## config.mk

```make
export PLATFORM = ihp-sg13g2
export DESIGN_NAME = vt100_term_ctrl_flat
export DESIGN_NICKNAME = d
export VERILOG_FILES = /design/src/rtl/vt100_term_ctrl_if.sv /design/src/rtl/vt100_term_ctrl.sv /design/src/flat_wrapper.sv
export SDC_FILE = /design/constraint.sdc
export NUM_CORES = 1
export LEC_CHECK = 0
export BUFFER_PORTS_ARGS = -buffer_cell sg13g2_buf_2
export CORE_MARGIN = 22
export CORE_UTILIZATION = 55
export DETAILED_ROUTE_END_ITERATION = 8
export GPL_TIMING_DRIVEN = 0
export PLACE_DENSITY = 0.76
export SYNTH_ARGS = -nofsm -noshare
export SYNTH_HDL_FRONTEND = slang
export SYNTH_SLANG_ARGS = --single-unit
export TNS_END_PERCENT = 1
```

## constraint.sdc

```tcl
create_clock -name i_clk -period 2 [get_ports i_clk]
set_clock_uncertainty 0.05 [all_clocks]
set_input_delay 0.1 -clock i_clk [delete_from_list [all_inputs] [get_ports i_clk]]
set_output_delay 0.1 -clock i_clk [all_outputs]
set_load 0.005 [all_outputs]
```

## src/rtl/vt100_term_ctrl_if.sv

```systemverilog
// Byte-stream input and screen-buffer write bus of the VT100 write-side controller.
interface vt100_term_ctrl_if;
  logic [7:0]  i_char;
  logic        i_valid;
  logic        o_ready;
  logic        o_wr;
  logic [10:0] o_wr_addr;
  logic [7:0]  o_wr_data;

  modport master (output i_char, i_valid, input o_ready, o_wr, o_wr_addr, o_wr_data);
  modport slave  (input i_char, i_valid, output o_ready, o_wr, o_wr_addr, o_wr_data);
endinterface

```

## src/rtl/vt100_term_ctrl.sv

```systemverilog
// VT100 screen-buffer write controller: cursor tracking, control codes, auto-wrap,
// circular-row-base hardware scroll and line/screen clearing.
module vt100_term_ctrl #(
  parameter int unsigned COLS           = 80,
  parameter int unsigned ROWS           = 24,
  parameter logic [7:0]  FILL_CHAR      = 8'h20,
  parameter bit          CLEAR_ON_RESET = 1'b1
) (
  input  logic               i_clk,
  input  logic               i_rst_n,
  vt100_term_ctrl_if.slave   bus,
  output logic [4:0]         o_row_base,
  output logic [6:0]         o_cur_x,
  output logic [4:0]         o_cur_y
);

  localparam int unsigned TOTAL     = COLS * ROWS;
  localparam logic [6:0]  LAST_COL  = 7'(COLS - 1);
  localparam logic [4:0]  LAST_ROW  = 5'(ROWS - 1);
  localparam logic [10:0] LAST_CELL = 11'(TOTAL - 1);
  localparam logic [10:0] LINE_END  = 11'(COLS - 1);
  localparam logic [10:0] COLS_W    = 11'(COLS);
  localparam logic [5:0]  ROWS_W    = 6'(ROWS);

  typedef enum logic [1:0] {
    ST_IDLE     = 2'd0,
    ST_CLR_LINE = 2'd1,
    ST_CLR_ALL  = 2'd2
  } state_e;

  state_e      state_r, state_nx_s;
  logic        wr_r, wr_nx_s;
  logic [10:0] wr_addr_r, wr_addr_nx_s;
  logic [7:0]  wr_data_r, wr_data_nx_s;
  logic [4:0]  row_base_r, row_base_nx_s;
  logic [6:0]  cur_x_r, cur_x_nx_s;
  logic [4:0]  cur_y_r, cur_y_nx_s;
  logic [10:0] clr_cnt_r, clr_cnt_nx_s;
  logic [10:0] clr_addr_r, clr_addr_nx_s;

  logic [5:0]  row_sum_s;
  logic [4:0]  phys_row_s;
  logic [10:0] cur_addr_s;
  logic        printable_s;
  logic        lf_s;

  assign printable_s = (bus.i_char >= 8'h20) && (bus.i_char <= 8'h7E);
  // A line feed is due on an explicit LF or when a printable byte fills the last column.
  assign lf_s = bus.i_valid && (state_r == ST_IDLE) &&
                ((printable_s && (cur_x_r == LAST_COL)) || (bus.i_char == 8'h0A));

  // Cursor physical row: base + y folded back into 0..ROWS-1 with one compare/subtract.
  always_comb begin
    row_sum_s = {1'b0, row_base_r} + {1'b0, cur_y_r};
    if (row_sum_s >= ROWS_W) begin
      phys_row_s = 5'(row_sum_s - ROWS_W);
    end else begin
      phys_row_s = row_sum_s[4:0];
    end
    cur_addr_s = 11'(phys_row_s) * COLS_W + 11'(cur_x_r);
  end

  // Next-state, cursor and write-port decode.
  always_comb begin
    state_nx_s    = state_r;
    wr_nx_s       = 1'b0;
    wr_addr_nx_s  = wr_addr_r;
    wr_data_nx_s  = wr_data_r;
    row_base_nx_s = row_base_r;
    cur_x_nx_s    = cur_x_r;
    cur_y_nx_s    = cur_y_r;
    clr_cnt_nx_s  = clr_cnt_r;
    clr_addr_nx_s = clr_addr_r;
    case (state_r)
      ST_IDLE: begin
        // Scroll re-targets the old top row, which becomes the new bottom row.
        if (lf_s) begin
          if (cur_y_r != LAST_ROW) begin
            cur_y_nx_s = cur_y_r + 5'd1;
          end else begin
            if (row_base_r == LAST_ROW) begin
              row_base_nx_s = 5'd0;
            end else begin
              row_base_nx_s = row_base_r + 5'd1;
            end
            state_nx_s    = ST_CLR_LINE;
            clr_cnt_nx_s  = 11'd0;
            clr_addr_nx_s = 11'(row_base_r) * COLS_W;
          end
        end else begin
          cur_y_nx_s = cur_y_r;
        end
        if (bus.i_valid) begin
          if (printable_s) begin
            wr_nx_s      = 1'b1;
            wr_addr_nx_s = cur_addr_s;
            wr_data_nx_s = bus.i_char;
            if (cur_x_r == LAST_COL) begin
              cur_x_nx_s = 7'd0;
            end else begin
              cur_x_nx_s = cur_x_r + 7'd1;
            end
          end else if (bus.i_char == 8'h0D) begin
            cur_x_nx_s = 7'd0;
          end else if (bus.i_char == 8'h08) begin
            if (cur_x_r != 7'd0) begin
              cur_x_nx_s = cur_x_r - 7'd1;
            end else begin
              cur_x_nx_s = cur_x_r;
            end
          end else if (bus.i_char == 8'h0C) begin
            state_nx_s    = ST_CLR_ALL;
            row_base_nx_s = 5'd0;
            cur_x_nx_s    = 7'd0;
            cur_y_nx_s    = 5'd0;
            clr_cnt_nx_s  = 11'd0;
          end else begin
            cur_x_nx_s = cur_x_r;
          end
        end else begin
          state_nx_s = ST_IDLE;
        end
      end
      ST_CLR_LINE: begin
        wr_nx_s       = 1'b1;
        wr_addr_nx_s  = clr_addr_r;
        wr_data_nx_s  = FILL_CHAR;
        clr_addr_nx_s = clr_addr_r + 11'd1;
        if (clr_cnt_r == LINE_END) begin
          state_nx_s   = ST_IDLE;
          clr_cnt_nx_s = 11'd0;
        end else begin
          clr_cnt_nx_s = clr_cnt_r + 11'd1;
        end
      end
      ST_CLR_ALL: begin
        wr_nx_s      = 1'b1;
        wr_addr_nx_s = clr_cnt_r;
        wr_data_nx_s = FILL_CHAR;
        if (clr_cnt_r == LAST_CELL) begin
          state_nx_s   = ST_IDLE;
          clr_cnt_nx_s = 11'd0;
        end else begin
          clr_cnt_nx_s = clr_cnt_r + 11'd1;
        end
      end
      default: begin
        state_nx_s = ST_IDLE;
      end
    endcase
  end

  // State and registered outputs; reset aborts any clear in progress.
  always_ff @(posedge i_clk) begin
    if (!i_rst_n) begin
      state_r    <= CLEAR_ON_RESET ? ST_CLR_ALL : ST_IDLE;
      wr_r       <= 1'b0;
      wr_addr_r  <= 11'd0;
      wr_data_r  <= 8'd0;
      row_base_r <= 5'd0;
      cur_x_r    <= 7'd0;
      cur_y_r    <= 5'd0;
      clr_cnt_r  <= 11'd0;
      clr_addr_r <= 11'd0;
    end else begin
      state_r    <= state_nx_s;
      wr_r       <= wr_nx_s;
      wr_addr_r  <= wr_addr_nx_s;
      wr_data_r  <= wr_data_nx_s;
      row_base_r <= row_base_nx_s;
      cur_x_r    <= cur_x_nx_s;
      cur_y_r    <= cur_y_nx_s;
      clr_cnt_r  <= clr_cnt_nx_s;
      clr_addr_r <= clr_addr_nx_s;
    end
  end

  assign bus.o_ready     = (state_r == ST_IDLE);
  assign bus.o_wr        = wr_r;
  assign bus.o_wr_addr   = wr_addr_r;
  assign bus.o_wr_data   = wr_data_r;
  assign o_row_base      = row_base_r;
  assign o_cur_x         = cur_x_r;
  assign o_cur_y         = cur_y_r;

endmodule

```

## src/flat_wrapper.sv

```systemverilog
// flat-port wrapper written by rule: the top's interface ports become plain ports
module vt100_term_ctrl_flat 
#(
  parameter int unsigned COLS           = 80,
  parameter int unsigned ROWS           = 24,
  parameter logic [7:0]  FILL_CHAR      = 8'h20,
  parameter bit          CLEAR_ON_RESET = 1'b1
)
  (i_clk, i_rst_n, o_row_base, o_cur_x, o_cur_y, bus_i_char, bus_i_valid, bus_o_ready, bus_o_wr, bus_o_wr_addr, bus_o_wr_data);
  vt100_term_ctrl_if bus_i ();
  input  logic i_clk;
  input  logic i_rst_n;
  output logic [4:0] o_row_base;
  output logic [6:0] o_cur_x;
  output logic [4:0] o_cur_y;
  input wire logic [$bits(bus_i.i_char)-1:0] bus_i_char;
  input wire logic [$bits(bus_i.i_valid)-1:0] bus_i_valid;
  output wire logic [$bits(bus_i.o_ready)-1:0] bus_o_ready;
  output wire logic [$bits(bus_i.o_wr)-1:0] bus_o_wr;
  output wire logic [$bits(bus_i.o_wr_addr)-1:0] bus_o_wr_addr;
  output wire logic [$bits(bus_i.o_wr_data)-1:0] bus_o_wr_data;
  assign bus_i.i_char = bus_i_char;
  assign bus_i.i_valid = bus_i_valid;
  assign bus_o_ready = bus_i.o_ready;
  assign bus_o_wr = bus_i.o_wr;
  assign bus_o_wr_addr = bus_i.o_wr_addr;
  assign bus_o_wr_data = bus_i.o_wr_data;
  vt100_term_ctrl #(.COLS(COLS), .ROWS(ROWS), .FILL_CHAR(FILL_CHAR), .CLEAR_ON_RESET(CLEAR_ON_RESET)) u_core (.i_clk(i_clk), .i_rst_n(i_rst_n), .bus(bus_i), .o_row_base(o_row_base), .o_cur_x(o_cur_x), .o_cur_y(o_cur_y));
endmodule
```

==> results of run 1 <==
-- where the power goes --
part / internal [mW] / switching, mW
combinational: 0.0317 / 0.0580
sequential: 1.66 / 0.00381
clock: 0.606 / 0.371
-- per-stage QoR --
stage          total power, mW  std cells
2_1_floorplan             1.72        681
3_3_place_gp              1.74        728
3_5_place_dp              1.75        766
4_1_cts                   2.73        797
5_1_grt                   2.80        813
6_report                  2.73        813
-- Yosys cell counts (2+ instances only) --
| cell | count |
|---|---|
| buf_1 | 45 |
| o21ai_1 | 63 |
| dfrbpq_1 | 61 |
| xnor2_1 | 19 |
| and4_1 | 2 |
| nor4_1 | 5 |
| nand3_1 | 39 |
| nand4_1 | 11 |
| nand2_1 | 60 |
| mux2_1 | 12 |
| nor2b_1 | 12 |
| buf_2 | 7 |
| or3_1 | 3 |
| a221oi_1 | 14 |
| and3_1 | 8 |
| a21o_1 | 13 |
| buf_8 | 2 |
| nand3b_1 | 7 |
| nand2b_1 | 14 |
| buf_4 | 2 |
| xor2_1 | 10 |
| a22oi_1 | 18 |
| nor2_1 | 71 |
| and2_1 | 13 |
| inv_1 | 23 |
| nor3_1 | 15 |
| or2_1 | 5 |
| a21oi_1 | 62 |
-- state kept, by name (all words and copies together) (netlist names) --
name	cells
u_core.state_r	2
u_core.o_row_base	5
u_core.bus.o_wr	1
u_core.bus.o_wr_data	8
u_core.bus.o_wr_addr	11
u_core.o_cur_y	5
u_core.o_cur_x	7
u_core.clr_cnt_r	11
u_core.clr_addr_r	11
-- metal layers --
| metal | up-vias | global-route usage (%) | wire length [µm] |
|---|---|---|---|
| Metal4 | 8 | 0.614 | 1580 |
| Metal1 | 2539 | - | - |
| Metal5 | - | 0 | 39 |
| Metal2 | 2333 | 25.7 | 10400 |
| Metal3 | 246 | 14.3 | 8330 |
-- path summary, 6_finish.rpt --
| check | cells after the start | slack (ns) | endpoint |
|---|---|---|---|
| max | 11 | 0.007 | u_core.bus.o_wr_addr[8]$_SDFFE_PN0P_ |
| min | 5 | 0.05 | u_core.o_cur_x[6]$_SDFFE_PN0P_ |
| max reg2reg | 11 | 0.007 | u_core.bus.o_wr_addr[8]$_SDFFE_PN0P_ |
| min reg2reg | 1 | 0.26 | u_core.bus.o_wr_data[7]$_SDFFE_PN0P_ |
-- layout make-up --
type,instances,area [µm²],area share [%]
multi-input cells,480,4730,46.4
tie cells,61,443,4.34
inverters,23,125,1.23
clock buffers,17,392,3.84
plain buffers,56,472,4.62
repair buffers,112,1040,10.2
clock inverters,3,16.3,0.160
flip-flops and latches,61,2990,29.3
-- worst min-delay path: stages --
cell and delay (ns):
buf_2 0.08, nand2_2 0.05, nor4_1 0.05, o21ai_1 0.08
nor2b_1 0.03
-- cells by family (layout without fill, tap and decap cells) --
family	Yosys count	count (layout)	synth area share, %
flip-flops	61	61	36.1
AO/OA/AOI/OAI	171	171	20.7
XOR/XNOR	29	29	5.08
multiplexers	13	13	3.09
other	1	61	0.0876
AND/OR/NAND/NOR	267	267	27.9
buffers and inverters	79	211	7.14
-- timing repair --
item / 4_1_cts / 5_1_grt
resized for setup: 7 / 18
setup buffers: 3 / 16
setup endpoints to repair: 18 / 30
hold endpoints to repair: 8 / 0
pin swaps: 5 / 12
hold buffers: 8 / 0
gates cloned: 0 / 0
==> impl_metrics.yaml, run 1 <==
sta:
  drv_fanout: 1
  timing.final.crit_share_pct: 99.7
  holdWs_ns: 0.0525
  rsz0062_at_grt: "true"
  max_freq_ghz: 0.502
  timing.setup.tns_ns: 0
  shortest_period_the_worst_path_allows_ns: 1.99
  final-setup-viol-count: 0
  maxSlewHeadroom_pct: 84.5
  worst_slew_pin_slew_ns: 0.388
  final_hold_viol_count: 0
  worst_slack_ns: 0.00677
  final_max_slew_viol_count: 0
setup_path:
  slowest_stage: "nor3_2"
  ordered_cell_list_for_the_critical_path: "buf_4 -> buf_2 -> xor2_1 -> xnor2_1 -> o21ai_1 -> nor3_2 -> a22oi_1 -> a21o_1 -> a221oi_1 -> xnor2_1 -> a22oi_1"
  critical_path.top_delay_family: "compound AO/OA/AOI/OAI gates"
  timing.critical_path.fanout_max: 8
  buffering_stage_count_on_the_worst_path_with_inverters_included: 2
  timing.critical_path.slowest_cell_delay_ns: 0.19
  worst-endpoint-arrival_ns: 2.14
  worstSetupStartpoint: "u_core.o_cur_y[1]$_SDFFE_PN0P_"
  reg_to_reg_start: "u_core.o_cur_y[1]$_SDFFE_PN0P_"
  worst_setup_path_start_kind: "flip-flop"
  worst_setup_path_end_kind: "flip-flop"
  critPathKind: "reg2reg"
  crit_required_ns: 2.15
yosys:
  synthesis.area_um2: 8290
  post_synth_inst_count: 621
  synth_area_per_cell_um2: 13.3
  yosys.area.top_type_share_pct: 36.1
  synth_warnings: 1
  synth_flop_cell: "dfrbpq_1"
  netlist-cell-type-count: 33
  netlist.top_cell.by_area: "dfrbpq_1"
  synth.area.top_cells: "dfrbpq_1 36%, o21ai_1 6.9%, a21oi_1 6.8%"
  synth_seq_cells: 61
  proportion_of_synthesized_chip_area_in_sequential_cells_pct: 36.1
clock_network:
  ctsRootBufferMaster: "buf_4"
  cts.sink_count: 61
  clock_network_latency_to_the_later_pin_of_the_worst_skew_pair_ns: 0.33
  clock_path_buffers: 2
  htreeDepth: 4
  numCtsBuffers: 17
  clkSlewWorstSetupHoldPaths_ns: 0.03
  clock_tree_from_tritoncts: "done"
global_routing:
  largest_net_degree_at_the_start_of_global_routing: 17
  grt_pass1_wl_um: 31700
  grt_overflow: 0
  grtUsageTotal_pct: 9.80
  antenna_found_initial: 0
  grt_pass1_vias: 4785
floorplan:
  ioPinCount: 49
  dieArea_um2: 27800
  initial_core_util_pct: 56.0
  tapCellCount: 0
  placeableCoreArea_um2: 14800
  die_height_um: 167
  row_count: 32
  floorplan.die.width_um: 167
placement:
  place_hpwl_um: 15700
  pre_cts_slack_ns: -0.161
  port_buffers: 47
  place_congestion: 0.499
  placedInstanceArea_um2: 9420
cells_and_area:
  commonest_non_fill_non_tap_cells_in_the_layout: "86 x buf_1, 71 x nor2_1, 64 x buf_2"
  nets: 823
  layout.filler_cells: 746
  area.growth.synth_to_final_pct: 23.1
  num_antenna_cells: 0
  most_common_library_cell_in_the_layout_ignoring_fill_and_taps: "buf_1"
  post-route-cell-area_um2: 10200
  layout.core_utilization_pct: 68.9
  final_layout_size_suffix_gt1_share_pct: 12.4
status:
  run_status: "finished, violations left"
  failed_checks: "fanout limit"
min_path:
  worst_hold_path_type: "in2reg"
  holdCritStartpoint: "bus_i_valid"
power:
  power_density_nw_per_um2: 267
  max-vdd-ir-drop_v: 0.00868
  cellLeakagePower_nw: 343
routing:
  detailedRoute.firstIterationViolations: 393
  wirelength_um: 20400
  via_per_inst: 6.31
  drc: 0
  antenna_left: 0
  drt_pre_antenna_iters: 4
  routed_wl_per_cell_um: 25.1
  via_count: 5126
flow_run:
  max-cap-violations: 0
Power figures use the tool's default switching activity.
==> inputs of run 2 (changes only) <==
Settings changed: ABC_AREA from default to 1, ABC_CLOCK_PERIOD_IN_PS from default to 2000, PLACE_DENSITY 0.76 to 0.77.
==> run 2 against run 1 <==
The flow still finishes with violations (fanout limit). Utilization increased by 0.92 points. Clock-buffer cell count is the same. Via count is 13% lower. Final area decreased by 10%. Cell count down 8.0%. Clock power barely moved. Global-route usage is 0.56 points lower. Worst setup slack better by 0.021 ns. Routed wire length is 15% lower. Sequential power is essentially flat. First-iteration DRC count fell by 5.6%. Fmax grew 1.1%. Critical path type unchanged.
==> impl_metrics.yaml, run 2 <==
routing:
  wl_metal2_um: 9110
  via_count: 4446
  routed-wl-metal3_um: 6930
  via_per_inst: 5.94
  wirelength_um: 17400
  drt_pre_antenna_iters: 4
  dr_wl_metal4_um: 1320
  drc: 0
  routed_wl_per_cell_um: 23.2
  antenna_left: 0
  detailedRoute.firstIterationViolations: 371
clock_network:
  cts.sink_count: 61
  htreeDepth: 4
  clkSlewWorstSetupHoldPaths_ns: 0.03
  ctsRootBufferMaster: "buf_4"
  clock_network_latency_to_the_later_pin_of_the_worst_skew_pair_ns: 0.34
  clock_path_buffers: 2
  clock_tree_from_tritoncts: "done"
  numCtsBuffers: 17
yosys:
  post_synth_most_frequent_cells: "84 x nor2_1, 81 x nand2_1, 74 x inv_1"
  synthesis.area_um2: 7430
  proportion_of_synthesized_chip_area_in_sequential_cells_pct: 40.2
  synth.area.top_cells: "dfrbpq_1 40%, nor2_1 8.2%, nand2_1 7.9%"
  netlist.top_cell.by_area: "dfrbpq_1"
  synth_seq_cells: 61
  post_synth_inst_count: 577
  netlist-cell-type-count: 31
  synth_warnings: 1
  synth_flop_cell: "dfrbpq_1"
  yosys.area.top_type_share_pct: 40.2
  synthMostInstantiatedCell: "nor2_1"
  synth_area_per_cell_um2: 12.9
cells_and_area:
  most_common_library_cell_in_the_layout_ignoring_fill_and_taps: "nor2_1"
  area.growth.synth_to_final_pct: 23.4
  final_layout_size_suffix_gt1_share_pct: 15.0
  layout.filler_cells: 692
  commonest_non_fill_non_tap_cells_in_the_layout: "81 x nor2_1, 76 x inv_1, 75 x nand2_1"
  num_antenna_cells: 0
  nets: 758
sta:
  final-setup-viol-count: 0
  final_max_slew_viol_count: 0
  rsz0062_at_grt: "true"
  holdWs_ns: 0.0290
  drv_fanout: 1
  worst_slack_ns: 0.0280
  worst_slew_pin_slew_ns: 0.291
  timing.final.crit_share_pct: 98.6
  maxSlewHeadroom_pct: 88.4
  shortest_period_the_worst_path_allows_ns: 1.97
  max_freq_ghz: 0.507
  final_hold_viol_count: 0
power:
  max-vdd-ir-drop_v: 0.00477
  clock_power_share_pct: 35.8
  switchingPower_mw: 0.429
  p_comb_share_pct: 3.1
  seqPwrFrac_pct: 61.1
  power_switching_share_pct: 15.8
  power_density_nw_per_um2: 297
  cellLeakagePower_nw: 283
  totalPowerFinal_mw: 2.72
  p_int_mw: 2.29
placement:
  pre_cts_slack_ns: -0.207
  port_buffers: 47
  place_congestion: 0.522
  place_hpwl_um: 13300
global_routing:
  largest_net_degree_at_the_start_of_global_routing: 17
  grt_pass1_vias: 4197
  antenna_found_initial: 0
  grt_overflow: 0
  grtUsageTotal_pct: 9.24
  grt_pass1_wl_um: 27100
floorplan:
  dieArea_um2: 25700
  initial_core_util_pct: 56.6
  placeableCoreArea_um2: 13100
  tapCellCount: 0
  floorplan.die.width_um: 160
  die_height_um: 160
  row_count: 30
  ioPinCount: 49
status:
  run_status: "finished, violations left"
  failed_checks: "fanout limit"
setup_path:
  worst_setup_path_end_kind: "flip-flop"
  crit_required_ns: 2.16
  timing.critical_path.fanout_max: 6
  worst-endpoint-arrival_ns: 2.13
  critPathKind: "reg2reg"
  worst_setup_path_start_kind: "flip-flop"
min_path:
  worst_hold_path_type: "in2reg"
flow_run:
  max-cap-violations: 0
[run 2: cell count changes after synthesis, moves of 8 or more]
cell,delta
and2_1,-12
nand2_2,+8
nand3_1,-14
buf_1,-24
nor2_1,+13
nand2_1,+21
inv_1,+51
a21o_1,-12
o21ai_1,-18
mux2_1,-12
nand2b_1,-8
[run 2: power by group through the flow]
stage	clock [mW]	combinational, mW	sequential [mW]
3_5_place_dp	0	0.0714	1.68
2_1_floorplan	0	0.0425	1.68
5_1_grt	1.04	0.0939	1.66
3_3_place_gp	0	0.0665	1.68
6_report	0.976	0.0839	1.66
4_1_cts	0.987	0.0798	1.66
[run 2: layout make-up]
class | instances | area, µm² | share of cell area [%]
tie cells | 61 | 443 | 4.83
repair buffers | 91 | 826 | 9.01
flip-flops and latches | 61 | 3000 | 32.7
plain buffers | 26 | 232 | 2.54
inverters | 76 | 423 | 4.61
multi-input cells | 413 | 3830 | 41.8
clock buffers | 17 | 392 | 4.28
clock inverters | 3 | 16.3 | 0.178
[run 2: critical path: stages, from the launching register on]
cell and delay, ns:
dfrbpq_2 0.19, buf_8 0.08, nand2_2 0.05, o21ai_1 0.15, nand2_2 0.07, nand2_2 0.05, xnor2_1 0.20, inv_4 0.07
nand3_1 0.06, nand3_1 0.16, nand2_2 0.07, a21oi_2 0.08, xnor2_1 0.14, nand3_1 0.14, nand2_1 0.08, nand3_1 0.12
a21oi_1 0.09
[run 2: kinds of logic after synthesis]
logic type / count (synthesis) / synth area share (%)
AOI/OAI and AO/OA: 137 / 18.2
xor gates and xnor gates: 27 / 5.28
and+or+nand+nor: 249 / 27.4
buffers and inverters: 102 / 8.80
other: 1 / 0.0977
DFF: 61 / 40.2
[run 2: final timing paths]
check	slack, ns	cells past startpoint	from	end
worst min register to register	0.24	1	u_core.bus.o_wr_data[7]$_SDFFE_PN0P_	u_core.bus.o_wr_data[7]$_SDFFE_PN0P_
worst max-delay path	0.03	16	u_core.o_row_base[0]$_SDFFE_PN0P_	u_core.bus.o_wr_addr[10]$_SDFFE_PN0P_
worst max register to register	0.03	16	u_core.o_row_base[0]$_SDFFE_PN0P_	u_core.bus.o_wr_addr[10]$_SDFFE_PN0P_
worst min-delay path	0.03	3	i_rst_n	u_core.bus.o_wr_addr[4]$_SDFFE_PN0P_
[run 2: timing repair]
item                       CTS  global route
resized for setup            5            18
setup buffers                2            18
hold endpoints to repair     7             0
setup endpoints to repair   31            34
hold buffers                 7             0
pin swaps                    3            11
[run 2: metrics by stage]
step / utilization [%] / area, µm² / TNS, ns / std cells
finish: 69.8 / 9160 / 0 / 748
CTS: 68.3 / 8960 / -0.0471 / 730
global route: 69.8 / 9160 / -0.382 / 748
detailed placement: 64.1 / 8410 / -2.20 / 701
global placement: 63.2 / 8290 / 0 / 684
floorplan: - / 7860 / 0 / 637
[run 2: per-layer routing]
metal	part of all wire, %	global-route usage [%]	vias up
Metal2	52	24.6	1993
Metal4	7.6	0.655	0
Metal1	-	-	2234
Metal5	0	0	-
Metal3	40	13.2	219
==> inputs of run 3 (changes only) <==
Settings changed: MAX_ROUTING_LAYER from default to Metal4.
==> run 3 against run 2 <==
The run still ends with fanout limit unresolved. Utilization rose by 0.50 points. Non-clock buffer count rose by 5. Final area rose by 0.71%. Die area did not move. Global-route usage rose by 3.6 points. Total power barely moved. Sequential cell count did not move. Fmax rose by 0.24%. Hold slack improved by 0.075 ns. Cell count rose by 0.67%. Register-to-register slack barely moved. Via count rose by 0.31%. Critical path type unchanged. Critical endpoint unchanged. Largest power group unchanged.
==> impl_metrics.yaml, run 3 (synthesized netlist as in run 2, its figures left out) <==
floorplan:
  row_count: 30
  die_height_um: 160
  placeableCoreArea_um2: 13100
  floorplan.die.width_um: 160
  tapCellCount: 0
  ioPinCount: 49
  dieArea_um2: 25700
  initial_core_util_pct: 56.6
min_path:
  holdCritStartpoint: "bus_i_valid"
  worst_hold_path_type: "in2reg"
routing:
  wl_metal2_um: 9180
  routed-wl-metal3_um: 6950
  via_per_inst: 5.92
  routed_wl_per_cell_um: 23.2
  antenna_left: 0
  drt_pre_antenna_iters: 4
  dr_wl_metal4_um: 1340
  via_count: 4460
  drc: 0
  wirelength_um: 17500
  detailedRoute.firstIterationViolations: 393
setup_path:
  reg_to_reg_start: "u_core.o_row_base[2]$_SDFFE_PN0P_"
  timing.critical_path.fanout_max: 7
  worst-endpoint-arrival_ns: 2.13
  worstSetupStartpoint: "u_core.o_row_base[2]$_SDFFE_PN0P_"
  worst_setup_path_start_kind: "flip-flop"
  crit_required_ns: 2.16
  critPathKind: "reg2reg"
  worst_setup_path_end_kind: "flip-flop"
power:
  power_density_nw_per_um2: 295
  totalPowerFinal_mw: 2.72
  max-vdd-ir-drop_v: 0.00482
  cellLeakagePower_nw: 280
clock_network:
  clock_path_buffers: 2
  clock_tree_from_tritoncts: "done"
  cts.sink_count: 61
  ctsRootBufferMaster: "buf_4"
  clkSlewWorstSetupHoldPaths_ns: 0.03
  clock_network_latency_to_the_later_pin_of_the_worst_skew_pair_ns: 0.34
  htreeDepth: 4
  numCtsBuffers: 17
sta:
  rsz0062_at_grt: "true"
  final-setup-viol-count: 0
  maxSlewHeadroom_pct: 88.6
  worst_slew_pin_slew_ns: 0.287
  timing.final.crit_share_pct: 98.4
  max_freq_ghz: 0.508
  final_hold_viol_count: 0
  final_max_slew_viol_count: 0
  shortest_period_the_worst_path_allows_ns: 1.97
  drv_fanout: 1
cells_and_area:
  nets: 763
  final_layout_size_suffix_gt1_share_pct: 15.4
  most_common_library_cell_in_the_layout_ignoring_fill_and_taps: "nor2_1"
  layout.filler_cells: 690
  num_antenna_cells: 0
  commonest_non_fill_non_tap_cells_in_the_layout: "81 x nor2_1, 76 x inv_1, 74 x nand2_1"
  layout.core_utilization_pct: 70.3
  area.growth.synth_to_final_pct: 24.2
  final_cells: 753
placement:
  place_congestion: 0.650
  place_hpwl_um: 13300
  place_inst: 701
  port_buffers: 47
status:
  run_status: "finished, violations left"
  failed_checks: "fanout limit"
global_routing:
  largest_net_degree_at_the_start_of_global_routing: 17
  grt_overflow: 0
  grt_pass1_wl_um: 27100
  antenna_found_initial: 0
  grt_pass1_vias: 4228
  grtUsageTotal_pct: 12.8
flow_run:
  max-cap-violations: 0
-- run 3: cell count changes in the layout (fill, tap and decap cells not counted), sizes merged --
cell	previous run	this run
dlygate4sd3	7	8
buf	127	131
-- run 3: final timing paths --
kind,end,slack [ns],depth (start not counted)
setup / recovery,u_core.bus.o_wr_addr[10]$_SDFFE_PN0P_,0.03,15
hold / removal,u_core.o_cur_y[0]$_SDFFE_PN0P_,0.10,7
setup reg to reg,u_core.bus.o_wr_addr[10]$_SDFFE_PN0P_,0.03,15
hold reg to reg,u_core.bus.o_wr_data[7]$_SDFFE_PN0P_,0.24,1
-- run 3: where the power goes --
group | switching (mW) | internal, mW
logic | 0.0539 | 0.0309
clock network | 0.368 | 0.607
registers | 0.00604 | 1.66
total | 0.428 | 2.30
-- run 3: final cells by class --
cell class	instances	area, µm²	share of cell area, %
clock inverter	3	16.3	0.177
tie	61	443	4.80
timing repair buffer	97	878	9.52
sequential	61	3000	32.5
clock buffer	17	392	4.25
buffer	25	234	2.54
inverter	76	423	4.58
multi-input combinational	413	3840	41.6
-- run 3: worst max-delay path, cell delays in order (launching register included) --
cell and delay (ns):
dfrbpq_1 0.19, buf_2 0.13, xor2_1 0.16, nand2_2 0.08, nand2_2 0.05, xnor2_1 0.18
inv_4 0.07, nand3_1 0.06, nand3_1 0.16, nand2_2 0.07, a21oi_2 0.08, xnor2_1 0.14
nand3_1 0.14, nand2_1 0.07, nand3_1 0.13, a21oi_1 0.09
-- run 3: what timing repair did --
item	in CTS	in global routing
gates cloned	0	0
resized for setup	5	23
hold buffers	7	1
setup buffers	2	23
setup endpoints to repair	31	34
hold endpoints to repair	7	1
pin swaps	3	15
-- run 3: metal layers --
layer   GRT usage [%]  share of wire (%)
Metal2           24.7                 53
Metal3           13.1                 40
Metal4          0.655                7.7
Metal5              -                  0
-- run 3: per-stage QoR --
step / hold slack, ns / setup TNS [ns] / setup slack, ns / instance area, µm²
after floorplan: 0.178 / 0 / 0.238 / 7860
after global placement: 0.225 / 0 / 0.0362 / 8290
after detailed placement: 0.231 / -2.20 / -0.207 / 8410
after CTS: 0.0192 / -0.0471 / -0.0471 / 8960
after global routing: 0.0900 / -0.262 / -0.110 / 9230
final: 0.104 / 0 / 0.0328 / 9230
